**src/rtl/aiv_sync_generator.sv**
```systemverilog
// AIV PAL timing master: dot enable, line/field strobes, sync level and blanking.
// All outputs are registered decodes of the phase/dot/line counters (1 clk latency).
module aiv_sync_generator #(
  parameter int unsigned CLK_DIV        = 6,
  parameter int unsigned H_TOTAL        = 864,
  parameter int unsigned H_SYNC_DOTS    = 64,
  parameter int unsigned FRAME_LINES    = 625,
  parameter int unsigned ACTIVE_H_START = 72,
  parameter int unsigned ACTIVE_H_DOTS  = 720,
  parameter int unsigned ACTIVE_V_START = 23,
  parameter int unsigned ACTIVE_V_LINES = 288
) (
  input  logic       clk,
  input  logic       rst_n,
  input  logic       run,
  output logic       dot_ce,
  output logic       hsync,
  output logic       vsync,
  output logic       odd_field,
  output logic       hsync_n,
  output logic       blank,
  output logic [9:0] field_line
);

  // Field 1 carries the extra (odd) line of the frame.
  localparam logic [2:0] PhaseLast  = 3'(CLK_DIV - 1);
  localparam logic [9:0] DotLast    = 10'(H_TOTAL - 1);
  localparam logic [9:0] LineLast   = 10'(FRAME_LINES - 1);
  localparam logic [9:0] F1Lines    = 10'((FRAME_LINES + 1) / 2);
  localparam logic [9:0] HSyncDots  = 10'(H_SYNC_DOTS);
  localparam logic [9:0] HActStart  = 10'(ACTIVE_H_START);
  localparam logic [9:0] HActEnd    = 10'(ACTIVE_H_START + ACTIVE_H_DOTS);
  localparam logic [9:0] VActStart  = 10'(ACTIVE_V_START);
  localparam logic [9:0] VActEnd    = 10'(ACTIVE_V_START + ACTIVE_V_LINES);

  logic [2:0] phase_q;
  logic [9:0] dot_q;
  logic [9:0] frame_line_q;

  logic [9:0] cur_field_line;
  logic       line_start;
  logic       field_start;
  logic       active;

  // Decode the current counter state; vsync sits on phase 1 so it never meets hsync.
  always_comb begin
    cur_field_line = (frame_line_q >= F1Lines) ? (frame_line_q - F1Lines) : frame_line_q;
    line_start     = (phase_q == 3'd0) && (dot_q == 10'd0);
    field_start    = (phase_q == 3'd1) && (dot_q == 10'd0) &&
                     ((frame_line_q == 10'd0) || (frame_line_q == F1Lines));
    active         = (dot_q >= HActStart) && (dot_q < HActEnd) &&
                     (cur_field_line >= VActStart) && (cur_field_line < VActEnd);
  end

  // Phase/dot/line counters; they freeze while run is low.
  always_ff @(posedge clk) begin
    if (!rst_n) begin
      phase_q      <= 3'd0;
      dot_q        <= 10'd0;
      frame_line_q <= 10'd0;
    end else if (run) begin
      if (phase_q == PhaseLast) begin
        phase_q <= 3'd0;
        if (dot_q == DotLast) begin
          dot_q        <= 10'd0;
          frame_line_q <= (frame_line_q == LineLast) ? 10'd0 : frame_line_q + 10'd1;
        end else begin
          dot_q <= dot_q + 10'd1;
        end
      end else begin
        phase_q <= phase_q + 3'd1;
      end
    end
  end

  // Registered outputs; strobes are suppressed and levels held while stalled.
  always_ff @(posedge clk) begin
    if (!rst_n) begin
      dot_ce     <= 1'b0;
      hsync      <= 1'b0;
      vsync      <= 1'b0;
      odd_field  <= 1'b0;
      hsync_n    <= 1'b1;
      blank      <= 1'b1;
      field_line <= 10'd0;
    end else if (run) begin
      dot_ce  <= (phase_q == 3'd0);
      hsync   <= line_start;
      vsync   <= field_start;
      hsync_n <= (dot_q >= HSyncDots);
      blank   <= !active;
      // field_line steps with hsync, odd_field with vsync.
      if (line_start) begin
        field_line <= cur_field_line;
      end
      if (field_start) begin
        odd_field <= (frame_line_q == 10'd0);
      end
    end else begin
      dot_ce <= 1'b0;
      hsync  <= 1'b0;
      vsync  <= 1'b0;
    end
  end

endmodule

```
**config.mk**
```make
export PLATFORM = ihp-sg13g2
export DESIGN_NAME = aiv_sync_generator
export DESIGN_NICKNAME = d
export VERILOG_FILES = /design/src/rtl/aiv_sync_generator.sv
export SDC_FILE = /design/constraint.sdc
export NUM_CORES = 1
export LEC_CHECK = 0
export BUFFER_PORTS_ARGS = -buffer_cell sg13g2_buf_2
export CAP_MARGIN = 25
export CORE_ASPECT_RATIO = 0.9
export CORE_MARGIN = 20
export CORE_UTILIZATION = 59
export DETAILED_ROUTE_END_ITERATION = 12
export GPL_ROUTABILITY_DRIVEN = 0
export PLACE_DENSITY = 0.81
export SLEW_MARGIN = 20
export SYNTH_ARGS = -nofsm -noshare
export SYNTH_HDL_FRONTEND = slang
export SYNTH_SLANG_ARGS = --single-unit
export TNS_END_PERCENT = 50
```
**constraint.sdc**
```tcl
create_clock -name clk -period 1.4 [get_ports clk]
set_input_delay 0.07 -clock clk [delete_from_list [all_inputs] [get_ports clk]]
set_output_delay 0.07 -clock clk [all_outputs]
set_load 0.02 [all_outputs]
```
**ihp-sg13g2_excerpts/config.mk**
```make
# Excerpt of ihp-sg13g2/config.mk
# A value set with ?= is a default, which the design's own settings replace.
export DONT_USE_CELLS += \
sg13g2_lgcp_1 \
sg13g2_sighold \
sg13g2_slgcp_1 \
sg13g2_dfrbp_2
export CORE_MARGIN ?= 17.5
export PLACE_DENSITY ?= 0.65
export MIN_ROUTING_LAYER    ?= Metal2
export MAX_ROUTING_LAYER    ?= Metal5
```
**ihp-sg13g2_excerpts/tech.lef**
```lef
# Excerpt of ihp-sg13g2/lef/sg13g2_tech.lef
LAYER Metal2
  TYPE ROUTING ;
  DIRECTION VERTICAL ;
  PITCH 0.48 ;
  WIDTH 0.20 ;
END Metal2
LAYER Metal3
  TYPE ROUTING ;
  DIRECTION HORIZONTAL ;
  PITCH 0.42 ;
  WIDTH 0.20 ;
END Metal3
LAYER Metal4
  TYPE ROUTING ;
  DIRECTION VERTICAL ;
  PITCH 0.48 ;
  WIDTH 0.20 ;
END Metal4
LAYER Metal5
  TYPE ROUTING ;
  DIRECTION HORIZONTAL ;
  PITCH 0.42 ;
  WIDTH 0.20 ;
END Metal5
# Excerpt of ihp-sg13g2/lef/sg13g2_stdcell.lef
SITE CoreSite
  CLASS CORE ;
  SIZE 0.48 BY 3.78 ;
END CoreSite
```
**ihp-sg13g2_excerpts/setRC.tcl**
```tcl
# Excerpt of ihp-sg13g2/setRC.tcl
# kohm/um and pF/um, for estimates until the routed wires are extracted.
set_layer_rc -layer Metal2 -resistance 2.53519E-03 -capacitance 1.69121E-04
set_layer_rc -layer Metal3 -resistance 1.54329E-03 -capacitance 1.82832E-04
set_layer_rc -layer Metal4 -resistance 6.31424E-04 -capacitance 1.66454E-04
set_layer_rc -layer Metal5 -resistance 6.84051E-04 -capacitance 8.57431E-05
set_wire_rc -signal -resistance 2.07259E-03 -capacitance 1.73072E-04
set_wire_rc -clock -resistance 2.48603E-03 -capacitance 1.44812E-04
```
**ihp-sg13g2_excerpts/cells.lib**
```liberty
/* Excerpt of the cell library that the flow read, with its values unchanged. Cells: for some kinds
   of gate, the type with the most instances after synthesis of run 1. Some cells of the worst setup
   path after synthesis of run 1 are included. Some of that path's arcs have their delay table, with
   only the index points near the path's slews and loads. Further tables are examples, with their
   first few index points only. Everything else is left out. */
/* ihp-sg13g2/lib/sg13g2_stdcell_typ_1p20V_25C.lib */
library (sg13g2_stdcell_typ_1p20V_25C) {
  delay_model : table_lookup;
  capacitive_load_unit (1,pf);
  leakage_power_unit : "1pW";
  time_unit : "1ns";
  voltage_unit : "1V";
  nom_temperature : 25;
  nom_voltage : 1.2;
  operating_conditions (sg13g2_stdcell_typ_1p20V_25C) {
    process : 1;
    temperature : 25;
    voltage : 1.2;
  }
  power_lut_template (POWER_7x7ds1) {
    variable_1 : input_transition_time;
    variable_2 : total_output_net_capacitance;
  }
  lu_table_template (TIMING_DELAY_7x7ds1) {
    variable_1 : input_net_transition;
    variable_2 : total_output_net_capacitance;
  }
  power_lut_template (passive_POWER_7x1ds1) {
    variable_1 : input_transition_time;
  }
  cell (sg13g2_a21oi_2) {
    area : 14.5152;
    pin (Y) {
      direction : "output";
      function : "!((A1*A2)+B1)";
      timing () {
        related_pin : "A1";
        timing_sense : negative_unate;
        timing_type : combinational;
        cell_fall (TIMING_DELAY_7x7ds1) {
          index_1 ("0.0966, 0.174");
          index_2 ("0.001, 0.0468");
          values ( \
            "0.0637239, 0.17566", \
            "0.0806653, 0.212489" \
          );
        }
      }
    }
    pin (A1) {
      direction : "input";
      capacitance : 0.00581304;
    }
    pin (A2) {
      direction : "input";
      capacitance : 0.00608028;
    }
    pin (B1) {
      direction : "input";
      capacitance : 0.00564011;
    }
  }
  cell (sg13g2_dfrbpq_1) {
    area : 48.9888;
    cell_leakage_power : 510.516;
    pin (Q) {
      direction : "output";
      function : "IQ";
      timing () {
        related_pin : "CLK";
        timing_sense : non_unate;
        timing_type : rising_edge;
        cell_fall (TIMING_DELAY_7x7ds1) {
          index_1 ("0.0186, 0.0966, 0.174");
          index_2 ("0.001, 0.0234, 0.039");
          values ( \
            "0.154285, 0.209118, 0.243731", \
            "0.191894, 0.246853, 0.281603", \
            "0.217177, 0.272107, 0.306819" \
          );
        }
      }
    }
    pin (CLK) {
      direction : "input";
      capacitance : 0.00276968;
      internal_power () {
        rise_power (passive_POWER_7x1ds1) {
          index_1 ("0.0186, 0.0966");
          values ( \
            "0.0110468, 0.0106605" \
          );
        }
      }
    }
    pin (D) {
      direction : "input";
      capacitance : 0.00141962;
    }
    pin (RESET_B) {
      direction : "input";
      capacitance : 0.00508666;
    }
    ff (IQ,IQN) {
      clear : "RESET_B'";
      clocked_on : "CLK";
      next_state : "D";
    }
  }
  cell (sg13g2_nor2_1) {
    area : 7.2576;
    cell_leakage_power : 82.9235;
    pin (Y) {
      direction : "output";
      function : "!(A+B)";
      internal_power () {
        related_pin : "B";
        rise_power (POWER_7x7ds1) {
          index_1 ("0.0186, 0.0966, 0.174");
          index_2 ("0.001, 0.0234, 0.039");
          values ( \
            "0.00214703, 0.00254861, 0.00255102", \
            "0.00206685, 0.00230515, 0.00233929", \
            "0.00221496, 0.00228389, 0.00230219" \
          );
        }
      }
    }
    pin (A) {
      direction : "input";
      capacitance : 0.00304068;
    }
    pin (B) {
      direction : "input";
      capacitance : 0.00291906;
    }
  }
  cell (sg13g2_nor4_2) {
    area : 21.7728;
    pin (Y) {
      direction : "output";
      function : "!(A+B+C+D)";
      timing () {
        related_pin : "C";
        timing_sense : negative_unate;
        timing_type : combinational;
        cell_rise (TIMING_DELAY_7x7ds1) {
          index_1 ("0.0186, 0.0966");
          index_2 ("0.001, 0.0468");
          values ( \
            "0.0914896, 0.366506", \
            "0.115165, 0.392629" \
          );
        }
      }
    }
    pin (A) {
      direction : "input";
      capacitance : 0.00575888;
    }
    pin (B) {
      direction : "input";
      capacitance : 0.00571716;
    }
    pin (C) {
      direction : "input";
      capacitance : 0.00567206;
    }
    pin (D) {
      direction : "input";
      capacitance : 0.00553397;
    }
  }
  cell (sg13g2_o21ai_1) {
    area : 9.072;
    cell_leakage_power : 126.64;
    pin (Y) {
      direction : "output";
      function : "!((A1+A2)*B1)";
      timing () {
        related_pin : "A1";
        timing_sense : negative_unate;
        timing_type : combinational;
        cell_rise (TIMING_DELAY_7x7ds1) {
          index_1 ("0.0186, 0.0966");
          index_2 ("0.001, 0.0234");
          values ( \
            "0.0668415, 0.223627", \
            "0.0953483, 0.256032" \
          );
        }
      }
    }
    pin (A1) {
      direction : "input";
      capacitance : 0.00337155;
    }
    pin (A2) {
      direction : "input";
      capacitance : 0.0033406;
    }
    pin (B1) {
      direction : "input";
      capacitance : 0.00320963;
    }
  }
  cell (sg13g2_or4_1) {
    area : 14.5152;
    pin (X) {
      direction : "output";
      function : "(A+B+C+D)";
      timing () {
        related_pin : "C";
        timing_sense : positive_unate;
        timing_type : combinational;
        cell_fall (TIMING_DELAY_7x7ds1) {
          index_1 ("0.174, 0.3294");
          index_2 ("0.001, 0.0234");
          values ( \
            "0.213231, 0.301363", \
            "0.247228, 0.338341" \
          );
        }
      }
    }
    pin (A) {
      direction : "input";
      capacitance : 0.00258785;
    }
    pin (B) {
      direction : "input";
      capacitance : 0.00249715;
    }
    pin (C) {
      direction : "input";
      capacitance : 0.00246439;
    }
    pin (D) {
      direction : "input";
      capacitance : 0.00238229;
    }
  }
}
```
# [The excerpt's cells in the synthesized netlist of run 1]
[synth_cell_usage] cell="dfrbpq_1" count=39 total_area_um2=1910.6
[synth_cell_usage] cell="nor2_1" count=36 total_area_um2=261.3
[synth_cell_usage] cell="o21ai_1" count=22 total_area_um2=199.6
[synth_cell_usage] cell="nor4_2" count=3 total_area_um2=65.3
[synth_cell_usage] cell="a21oi_2" count=1 total_area_um2=14.5
[synth_cell_usage] cell="or4_1" count=1 total_area_um2=14.5
[synth_cell_usage] cell="other types (29)" count=152 total_area_um2=1614.7
[synth_cell_usage] cell="all cells" count=254 total_area_um2=4080.5

# [Cell delays on the worst setup path before layout of run 1]
# Ideal clock, no wire load.
[synth_path_start] path_type="register -> register" launch_clk_at_ns=0.0000
[synth_arcs] cell="dfrbpq_1" arc="CLK -> Q" edge_in_out="rise -> fall" input_slew_ns=0.0000 fanout=1 output_load_pF=0.0084 arc_delay_ns=0.1635
[synth_arcs] cell="buf_8" arc="A -> X" edge_in_out="fall -> fall" input_slew_ns=0.0358 fanout=9 output_load_pF=0.0286 arc_delay_ns=0.0810
[synth_arcs] cell="nor4_2" arc="C -> Y" edge_in_out="fall -> rise" input_slew_ns=0.0268 fanout=3 output_load_pF=0.0094 arc_delay_ns=0.1442
[synth_arcs] cell="nand4_1" arc="B -> Y" edge_in_out="rise -> fall" input_slew_ns=0.1414 fanout=6 output_load_pF=0.0202 arc_delay_ns=0.2711
[synth_arcs] cell="or4_1" arc="C -> X" edge_in_out="fall -> fall" input_slew_ns=0.2554 fanout=3 output_load_pF=0.0086 arc_delay_ns=0.2615
[synth_arcs] cell="o21ai_1" arc="A1 -> Y" edge_in_out="fall -> rise" input_slew_ns=0.0631 fanout=1 output_load_pF=0.0058 arc_delay_ns=0.1169
[synth_arcs] cell="a21oi_2" arc="A1 -> Y" edge_in_out="rise -> fall" input_slew_ns=0.1042 fanout=1 output_load_pF=0.0014 arc_delay_ns=0.0665
[synth_path_end] t_arrival_ns=1.1045 required_time_ns=1.2751 setup_slack_ns=0.1705

==> results of run 1 <==
worst max-delay path, stage by stage (launching register included):
cell,delay (ns)
sg13g2_dfrbpq_1,0.24
sg13g2_nand2b_1,0.13
sg13g2_nor4_2,0.29
sg13g2_buf_2,0.19
sg13g2_nand4_1,0.15
sg13g2_xor2_1,0.13
sg13g2_nor2_1,0.06
kinds of logic (layout without fill, tap and decap cells):
family                    Yosys count  after routing  share of synthesized area [%]
other                               1             39                         0.1779
and+or+nand+nor                   125            125                          28.81
AOI/OAI and AO/OA                  47             47                          11.07
DFF                                39             39                          46.82
buffers and inverters              21             59                          5.647
xor gates and xnor gates           21             21                          7.470
repair_timing:
| action | CTS | global route |
|---|---|---|
| gates resized for setup | 0 | 1 |
| setup buffers | 0 | 1 |
| endpoints found under the setup margin | 0 | 5 |
worst min path at each step:
stage                     start  endpoint  cells after the start
after floorplan           rst_n    dot_ce                      2
after global placement    rst_n   hsync_n                      2
after detailed placement  rst_n   hsync_n                      2
after CTS                 rst_n   hsync_n                      2
after global routing      rst_n   hsync_n                      2
final                     rst_n   hsync_n                      2
where the power goes:
part / switching (mW) / total [mW] / internal, mW
combinational: 0.0733 / 0.111 / 0.0376
clock: 0.256 / 0.494 / 0.237
sequential: 0.00971 / 1.54 / 1.53
total: 0.339 / 2.15 / 1.81
routing by layer:
layer,share of wire [%],wire (um)
Metal5,0,0
Metal4,4.4,299
Metal3,43,2955
Metal2,52,3591
flip-flops by register name, summed over array words and instances (netlist names):
| register | flops |
|---|---|
| hsync | 1 |
| vsync | 1 |
| field_line | 10 |
| frame_line_q | 10 |
| blank | 1 |
| phase_q | 3 |
| hsync_n | 1 |
| dot_q | 10 |
| odd_field | 1 |
| dot_ce | 1 |
layout by cell type, fill, tap and decap left out, drive strengths merged, types with 3 or more instances in the layout:
| master | synthesis | layout |
|---|---|---|
| buf | 14 | 51 |
| dfrbpq | 39 | 39 |
| tiehi | 1 | 39 |
| nor2 | 37 | 37 |
| o21ai | 22 | 22 |
| a21oi | 19 | 19 |
| nand3 | 16 | 16 |
| nor3 | 14 | 14 |
| xor2 | 12 | 12 |
| nand2 | 11 | 11 |
| nand4 | 10 | 10 |
| xnor2 | 9 | 9 |
| inv | 7 | 8 |
| nand2b | 7 | 7 |
| nor4 | 7 | 7 |
| nor2b | 5 | 5 |
| and3 | 5 | 5 |
| a22oi | 3 | 3 |
| and2 | 3 | 3 |
| or2 | 3 | 3 |
final cells by class:
cell class | count | area (um2)
Clock buffer | 9 | 130.6
Clock inverter | 1 | 5.443
Fill cell | 334 | 1958
Inverter | 7 | 38.10
Multi-Input combinational cell | 193 | 1936
Sequential cell | 39 | 1911
Tie cell | 39 | 283.0
Timing Repair Buffer | 42 | 342.9
==> results.cfg, run 1 <==
[outcome]
status = finished, final reports clean

[die]
fp.coreArea_um2 = 6604
placementRows = 20
die_y_um = 118.9
floorplan.initialDensity_pct = 61.79
die_area_um2 = 15180
i_o_pin_total = 19
tapcell.inserted = 0
die_width_um = 127.7

[clock_network]
cts_buffer_depth = 2
clk_latency_ns = 0.23
htree_num_levels = 3
cts-hold-fix-buffers = 0
cts_buffers = 9
cts_root_buf = sg13g2_buf_4
cts.clk_slew.worst_paths_ns = 0.04
cts.sinks = 39
tritoncts = done

[sta]
clock_skews_ns = 0.003732
fanout_violations = 0
fin_setup_tns_ns = 0
final_min_period_over_clock_period_pct = 93.77
finalMaxSlewViolations = 0
fin_hold_ws_ns = 0.02504
max_slew.worst_pin.slew_ns = 0.3451
slew_headroom_pct = 86.24
timing_hold_violations_final = 0
max_freq_mhz = 761.8
grt_setup_unrepaired = yes
finalSetupViolations = 0
finalCriticalPeriod_ns = 1.313
final.setup.worst_slack_ns = 0.08728

[detailed_routing]
detail-route-antenna-nets = 0
routed_via_density = 5.833
routed_wirelength_um = 6846
drc_errors = 0
num_vias = 1925
wire_per_inst_um = 20.75
dr.pass1.iters = 4
drt_iter0_markers = 68

[layout]
finalNetCount = 334
final_cell_area_um2 = 4647
layout.cells.non_filler = 330
final_layout_size_suffix_gt1_share_pct = 11.82
antenna-diode-count = 0
finalCoreUtilization_pct = 70.36
syn_to_final_growth_pct = 13.87

[logic_synthesis]
post-synth-top-count-cell = sg13g2_dfrbpq_1
synth.cells.most_frequent = sg13g2_dfrbpq_1 (39), sg13g2_nor2_1 (36), sg13g2_o21ai_1 (22), sg13g2_a21oi_1 (18), sg13g2_nand3_1 (16)
synth_seq_area_share_pct = 46.82
synth.top_cell.area_share_pct = 46.82
synthCells = 254
avgSynthCellArea_um2 = 16.07
top_cells_by_area_in_the_synthesized_netlist = sg13g2_dfrbpq_1 (47%), sg13g2_nor2_1 (6.4%), sg13g2_o21ai_1 (4.9%), sg13g2_xor2_1 (4.3%), sg13g2_a21oi_1 (4.0%)
netlist_area_um2 = 4081
ys_ff_latch = 39
ys.warnings.count = 1
yosys.area.top_type = sg13g2_dfrbpq_1
synth-main-ff-cell = sg13g2_dfrbpq_1
netlist-cell-type-count = 35

[worst_setup_path]
r2r_cells = 6
cp_data_arrival_time_ns = 1.42
setup.worst_path.start = phase_q[2]
ff2ff_setup_slack_ns = 0.09
required_ns = 1.51
crit_path_start_kind = register
element_type_at_the_critical_path_end = register
timing_worst_setup_path_type = reg2reg
crit_path_end = dot_q[9]
timing.rr.start = phase_q[2]
path_max_fanout = 7
r2r-end = dot_q[9]

[power_and_ir_drop]
power_per_cell_area_nw_per_um2 = 461.6
static-leakage-power_nw = 141.1
ir_drop_mv = 4.070
totalPowerFinal_mw = 2.145

[placed_design]
detailed_place_hpwl_um = 5228
dpl_worst_slack_ns = 0.1259
dpl-instance-area_um2 = 4498
placed_cells_incl_taps = 319
numPortBuffers = 18

[global_routing]
grt_start_max_net_pins = 9
global_route.usage.metal3_pct = 10.32
grt.metal2_usage_pct = 16.77
global_route_wire_length_before_repair_um = 11170
globalRouteTotalUtil_pct = 6.616
antenna_violations_before_repair = 0
gr-max-usage-layer = Metal2
grt_ovf = 0
grt_pass1_vias = 1930
groute.layer.metal4.usage_pct = 0.1558

[run]
max_cap_viol_count = 0

[worst_hold_path]
hold_path.class = in2reg
Power figures use the tool's default switching activity.
==> run 2: changes to the inputs <==
--- a/config.mk
+++ b/config.mk
@@ -5,6 +5,7 @@
 export SDC_FILE = /design/constraint.sdc
 export NUM_CORES = 1
 export LEC_CHECK = 0
+export ABC_AREA = 1
 export BUFFER_PORTS_ARGS = -buffer_cell sg13g2_buf_2
 export CAP_MARGIN = 25
 export CORE_ASPECT_RATIO = 0.9
==> run 2 against run 1 <==
Effect of this change: the run now ends with negative setup slack unresolved; setup slack got worse by 0.20 ns; via count increased by 7.4%; global-route usage increased by 0.54 points; fmax decreased by 13%; highest routed layer is now Metal5.
==> results.cfg, run 2 <==
[sta]
finalMaxSlewViolations = 0
fanout_violations = 0
grt_setup_unrepaired = yes
final.setup.worst_slack_ns = -0.1159
timing_hold_violations_final = 0
final_min_period_over_clock_period_pct = 108.3
finalCriticalPeriod_ns = 1.516
clock_skews_ns = 0.004247
max_freq_mhz = 659.7
fin_setup_tns_ns = -0.1663
slew_headroom_pct = 89.34
finalSetupViolations = 4
max_slew.worst_pin.slew_ns = 0.2673

[detailed_routing]
drt_iter0_markers = 179
wire_per_inst_um = 18.82
detail-route-antenna-nets = 0
drc_errors = 0
num_vias = 2068
dr.pass1.iters = 4
routed_wirelength_um = 7284
routed_via_density = 5.344

[placed_design]
dpl-instance-area_um2 = 4511
numPortBuffers = 18
detailed_place_hpwl_um = 5529

[logic_synthesis]
ys.warnings.count = 1
synth-main-ff-cell = sg13g2_dfrbpq_1
yosys.area.top_type = sg13g2_dfrbpq_1
synth.cells.most_frequent = sg13g2_inv_1 (45), sg13g2_nand2_1 (40), sg13g2_dfrbpq_1 (39), sg13g2_nor2_1 (35), sg13g2_nor3_1 (21)
ys_ff_latch = 39
avgSynthCellArea_um2 = 14.07
synth.area.mux_share_pct = 0
netlist-cell-type-count = 22
netlist_area_um2 = 3814
synth.top_cell.area_share_pct = 50.10
synth_simple_gate_area_share_pct = 29.78
synth-compound-area-share_pct = 9.508
synth_seq_area_share_pct = 50.10
top_cells_by_area_in_the_synthesized_netlist = sg13g2_dfrbpq_1 (50%), sg13g2_nand2_1 (7.6%), sg13g2_nor2_1 (6.7%), sg13g2_inv_1 (6.4%), sg13g2_nor3_1 (5.0%)
synth_comb_area_leader = simple AND/OR/NAND/NOR gates
synth_xor_xnor_area_share_pct = 3.045
post-synth-top-count-cell = sg13g2_inv_1
synthCells = 271

[clock_network]
cts.clk_slew.worst_paths_ns = 0.04
htree_num_levels = 3
cts_root_buf = sg13g2_buf_4
cts-hold-fix-buffers = 0
clk_latency_ns = 0.23
cts.sinks = 39
tritoncts = done
cts_buffer_depth = 2
cts_buffers = 9

[worst_setup_path]
worst_path_dominant_cell_family = simple AND/OR/NAND/NOR gates
crit_slowest_cell = sg13g2_dfrbpq_2
crit_chain = nand2_2 > nor3_2 > nand3_1 > nor3_2 > nand2_2 > nor3_2 > nand2_2 > nor2_2 > nand2_2 > nor2_2 > nand2_2 > o21ai_1 > a21oi_1
crit_path_start_kind = register
required_ns = 1.50
cp_data_arrival_time_ns = 1.62
timing.critical_path.buf_inv = 0
cp_common_cell = sg13g2_nand2_2
element_type_at_the_critical_path_end = register
timing.critical_path.slowest_cell_delay_ns = 0.20
timing_worst_setup_path_type = reg2reg
path_max_fanout = 3

[global_routing]
global_route_wire_length_before_repair_um = 11700
grt_pass1_vias = 2041
grt_ovf = 0
grt_start_max_net_pins = 9
antenna_violations_before_repair = 0
globalRouteTotalUtil_pct = 7.160

[die]
tapcell.inserted = 0
die_y_um = 116.3
placementRows = 19
die_area_um2 = 14510
i_o_pin_total = 19
fp.coreArea_um2 = 6067
die_width_um = 124.8
floorplan.initialDensity_pct = 62.86

[power_and_ir_drop]
totalPowerFinal_mw = 2.164
static-leakage-power_nw = 95.87
power_per_cell_area_nw_per_um2 = 448.0
ir_drop_mv = 2.968

[outcome]
violations = negative setup slack
status = finished with violations

[layout]
final_layout_size_suffix_gt1_share_pct = 15.50
reg.largest.list = dot_q: 10 flops, field_line: 10 flops, frame_line_q: 10 flops
finalNetCount = 391
filler_cell_count = 295
syn_to_final_growth_pct = 26.64
layout_commonest_cell = sg13g2_buf_1
antenna-diode-count = 0
layout.cells.most_common_list = sg13g2_buf_1 (49), sg13g2_inv_1 (42), sg13g2_tiehi (39)
final_cell_area_um2 = 4830

[worst_hold_path]
hold_path.class = in2reg

[run]
max_cap_viol_count = 0
[run 2: path summary, 6_finish.rpt]
kind	to	slack [ns]	startpoint	depth (start not counted)
max	frame_line_q[8]	-0.12	phase_q[0]	13
min	blank	0.06	run	3
max reg2reg	frame_line_q[8]	-0.12	phase_q[0]	13
min reg2reg	field_line[3]	0.31	field_line[3]	2
[run 2: power by group]
group	internal (mW)	total [mW]	switching (mW)
Combinational	0.0419	0.129	0.0869
Clock	0.237	0.470	0.233
Sequential	1.55	1.57	0.0128
Total	1.83	2.16	0.333
[run 2: kinds of logic (layout without fill, tap and decap cells)]
kind of cell | after synthesis | after routing
xor gates and xnor gates | 8 | 8
AOI/OAI and AO/OA | 38 | 38
other | 1 | 39
and+or+nand+nor | 135 | 135
buffers and inverters | 50 | 128
DFF | 39 | 39
[run 2: per-stage QoR]
step / util (%) / hold WS (ns) / std cells / setup WS [ns]
floorplan: - / 0.1674 / 309 / -0.1233
global placement: 74.34 / 0.2767 / 362 / 0.009160
detailed placement: 74.34 / 0.2896 / 362 / -0.06470
CTS: 78.53 / 0.04193 / 387 / -0.02601
global route: 79.61 / 0.03553 / 387 / -0.2296
finish: 79.61 / 0.05900 / 387 / -0.1159
[run 2: worst min-delay path: cells and delay by family]
| family | cells | cell delay (ns) |
|---|---|---|
| AND/OR/NAND/NOR | 2 | 0.10 |
| buffers and inverters | 1 | 0.09 |
[run 2: area by class of cell]
type                    instances  area (um2)  area share [%]
flip-flops and latches         39        1912           39.59
multi-input cells             181        1673           34.64
repair buffers                 73       573.4           11.87
tie cells                      39       283.0           5.860
inverters                      45       252.2           5.222
clock buffers                   9       130.6           2.705
clock inverters                 1       5.443          0.1127
[run 2: repair_timing]
item                                    CTS  global route
pin swaps                                 4            12
setup buffers                            15             7
gates resized for setup                   4            17
endpoints found under the setup margin    2            17
[run 2: metal layers]
metal / GRT usage [%] / routed length, um
Metal2: 19.39 / 3966
Metal3: 10.36 / 2915
Metal4: 0 / 399
Metal5: 0 / 2
==> run 3: changes to the inputs <==
==> constraint.sdc (replaced) <==
create_clock -name clk -period 1.6 [get_ports clk]
set_input_delay 0.08 -clock clk [delete_from_list [all_inputs] [get_ports clk]]
set_output_delay 0.08 -clock clk [all_outputs]
set_load 0.02 [all_outputs]
==> run 3 against run 2 <==
Effect of this change: the flow now finishes without violations; final cell count fell by 8.5%; die area is the same; routed wire length is 15% lower; first-iteration DRC count decreased by 38%; power shrank 13%; setup slack better by 0.21 ns; clock-buffer cell count unchanged; utilization shrank 4.8 points; via count is 9.9% lower; clock power is 12% lower; critical path type unchanged; largest cell class unchanged; largest power group unchanged.
==> results.cfg, run 3 (synthesis gave the netlist of run 2 again) <==
[layout]
final_cell_area_um2 = 4538
syn_to_final_growth_pct = 18.98
reg.largest.list = dot_q: 10 flops, field_line: 10 flops, frame_line_q: 10 flops
antenna-diode-count = 0
layout.cells.most_common_list = sg13g2_inv_1 (44), sg13g2_tiehi (39), sg13g2_nand2_1 (38)
finalNetCount = 358
layout_commonest_cell = sg13g2_inv_1
finalCoreUtilization_pct = 74.79
final_layout_size_suffix_gt1_share_pct = 13.28

[detailed_routing]
routed_via_density = 5.266
dr.pass1.iters = 4
detail-route-antenna-nets = 0
num_vias = 1864
routed_wirelength_um = 6176
wire_per_inst_um = 17.45
drc_errors = 0
drt_iter0_markers = 111

[sta]
fanout_violations = 0
slew_headroom_pct = 92.08
finalSetupViolations = 0
timing_hold_violations_final = 0
clock_skews_ns = 0.005840
final_min_period_over_clock_period_pct = 94.05
finalCriticalPeriod_ns = 1.505
max_slew.worst_pin.slew_ns = 0.1986
fin_hold_ws_ns = 0.05291
finalMaxSlewViolations = 0
max_freq_mhz = 664.5
grt_setup_unrepaired = yes

[worst_setup_path]
crit_path_start_kind = register
required_ns = 1.70
path_max_fanout = 4
timing_worst_setup_path_type = reg2reg
element_type_at_the_critical_path_end = register
cp_data_arrival_time_ns = 1.61

[outcome]
status = finished, final reports clean

[die]
die_width_um = 124.8
i_o_pin_total = 19
die_y_um = 116.3
floorplan.initialDensity_pct = 62.86
tapcell.inserted = 0
die_area_um2 = 14510
fp.coreArea_um2 = 6067
placementRows = 19

[global_routing]
grt_ovf = 0
grt_start_max_net_pins = 9
globalRouteTotalUtil_pct = 6.169
antenna_violations_before_repair = 0
grt_pass1_vias = 1838
global_route_wire_length_before_repair_um = 10220

[run]
max_cap_viol_count = 0

[placed_design]
detailed_place_hpwl_um = 4979
dpl-instance-area_um2 = 4347
numPortBuffers = 18

[power_and_ir_drop]
power_report.internal_total_mw = 1.602
combPwrFrac_pct = 5.6
power_frac_clock_pct = 21.8
flop_pwr_share_pct = 72.6
ir_drop_mv = 2.992
power.switching_fraction_pct = 15.19
power.net_switching_uw = 287.0
power_per_cell_area_nw_per_um2 = 416.2
static-leakage-power_nw = 109.3

[clock_network]
cts.sinks = 39
clk_latency_ns = 0.23
htree_num_levels = 3
tritoncts = done
cts_buffers = 9
cts_root_buf = sg13g2_buf_4
cts_buffer_depth = 2
cts.clk_slew.worst_paths_ns = 0.04

[worst_hold_path]
hold_path.class = in2reg
==> run 3: per-stage QoR <==
stage | TNS (ns) | total power, mW | setup WS (ns) | std cells
after floorplan | 0 | 1.449 | 0.07671 | 309
after global placement | -0.01318 | 1.489 | -0.01318 | 340
after detailed placement | -0.02772 | 1.491 | -0.02772 | 340
after CTS | 0 | 1.905 | 0.03162 | 350
after global routing | -0.03661 | 1.953 | -0.02511 | 354
final | 0 | 1.889 | 0.09513 | 354
==> run 3: power groups by stage <==
stage	Clock (mW)	Sequential [mW]	Combinational, mW
6_report	0.413	1.37	0.105
5_1_grt	0.461	1.37	0.119
3_3_place_gp	0	1.38	0.105
3_5_place_dp	0	1.39	0.105
4_1_cts	0.428	1.37	0.106
2_1_floorplan	0	1.40	0.0480
==> run 3: critical path, cell delays in order, from the launching register on <==
cell and delay (ns):
sg13g2_dfrbpq_2 0.20, sg13g2_inv_1 0.06, sg13g2_nor3_2 0.11, sg13g2_nand3_1 0.13
sg13g2_nor3_2 0.13, sg13g2_nand2_2 0.08, sg13g2_nor3_2 0.14, sg13g2_nand2_2 0.08
sg13g2_nor2_2 0.10, sg13g2_nand2_2 0.07, sg13g2_nor2_2 0.08, sg13g2_nand2_2 0.07
sg13g2_o21ai_1 0.09, sg13g2_a21oi_1 0.04
==> run 3: what timing repair did <==
action,in CTS,in global routing
hold buffers,0,0
gates resized for setup,2,8
pin swaps,0,4
endpoints found under the setup margin,1,3
setup buffers,0,4
==> run 3: worst paths after layout <==
kind                    from         endpoint  slack (ns)  depth (start not counted)
setup / recovery  phase_q[2]  frame_line_q[8]         0.1                         13
hold / removal           run            blank        0.05                          3
setup reg to reg  phase_q[2]  frame_line_q[8]         0.1                         13
hold reg to reg   phase_q[2]           dot_ce        0.29                          1
==> run 3: final cells by class <==
| class | count | area [um2] |
|---|---|---|
| Inverter | 45 | 248.6 |
| Timing Repair Buffer | 40 | 324.8 |
| Tie cell | 39 | 283.0 |
| Multi-Input combinational cell | 181 | 1629 |
| Clock inverter | 1 | 5.443 |
| Sequential cell | 39 | 1916 |
| Clock buffer | 9 | 130.6 |
| Fill cell | 310 | 1530 |
==> run 3: layer usage <==
metal	routed length [um]	part of all wire, %	global-route usage, %
Metal3	2837	46	10.66
Metal2	3044	49	14.31
Metal5	0	0	0
Metal4	294	4.8	0.1278
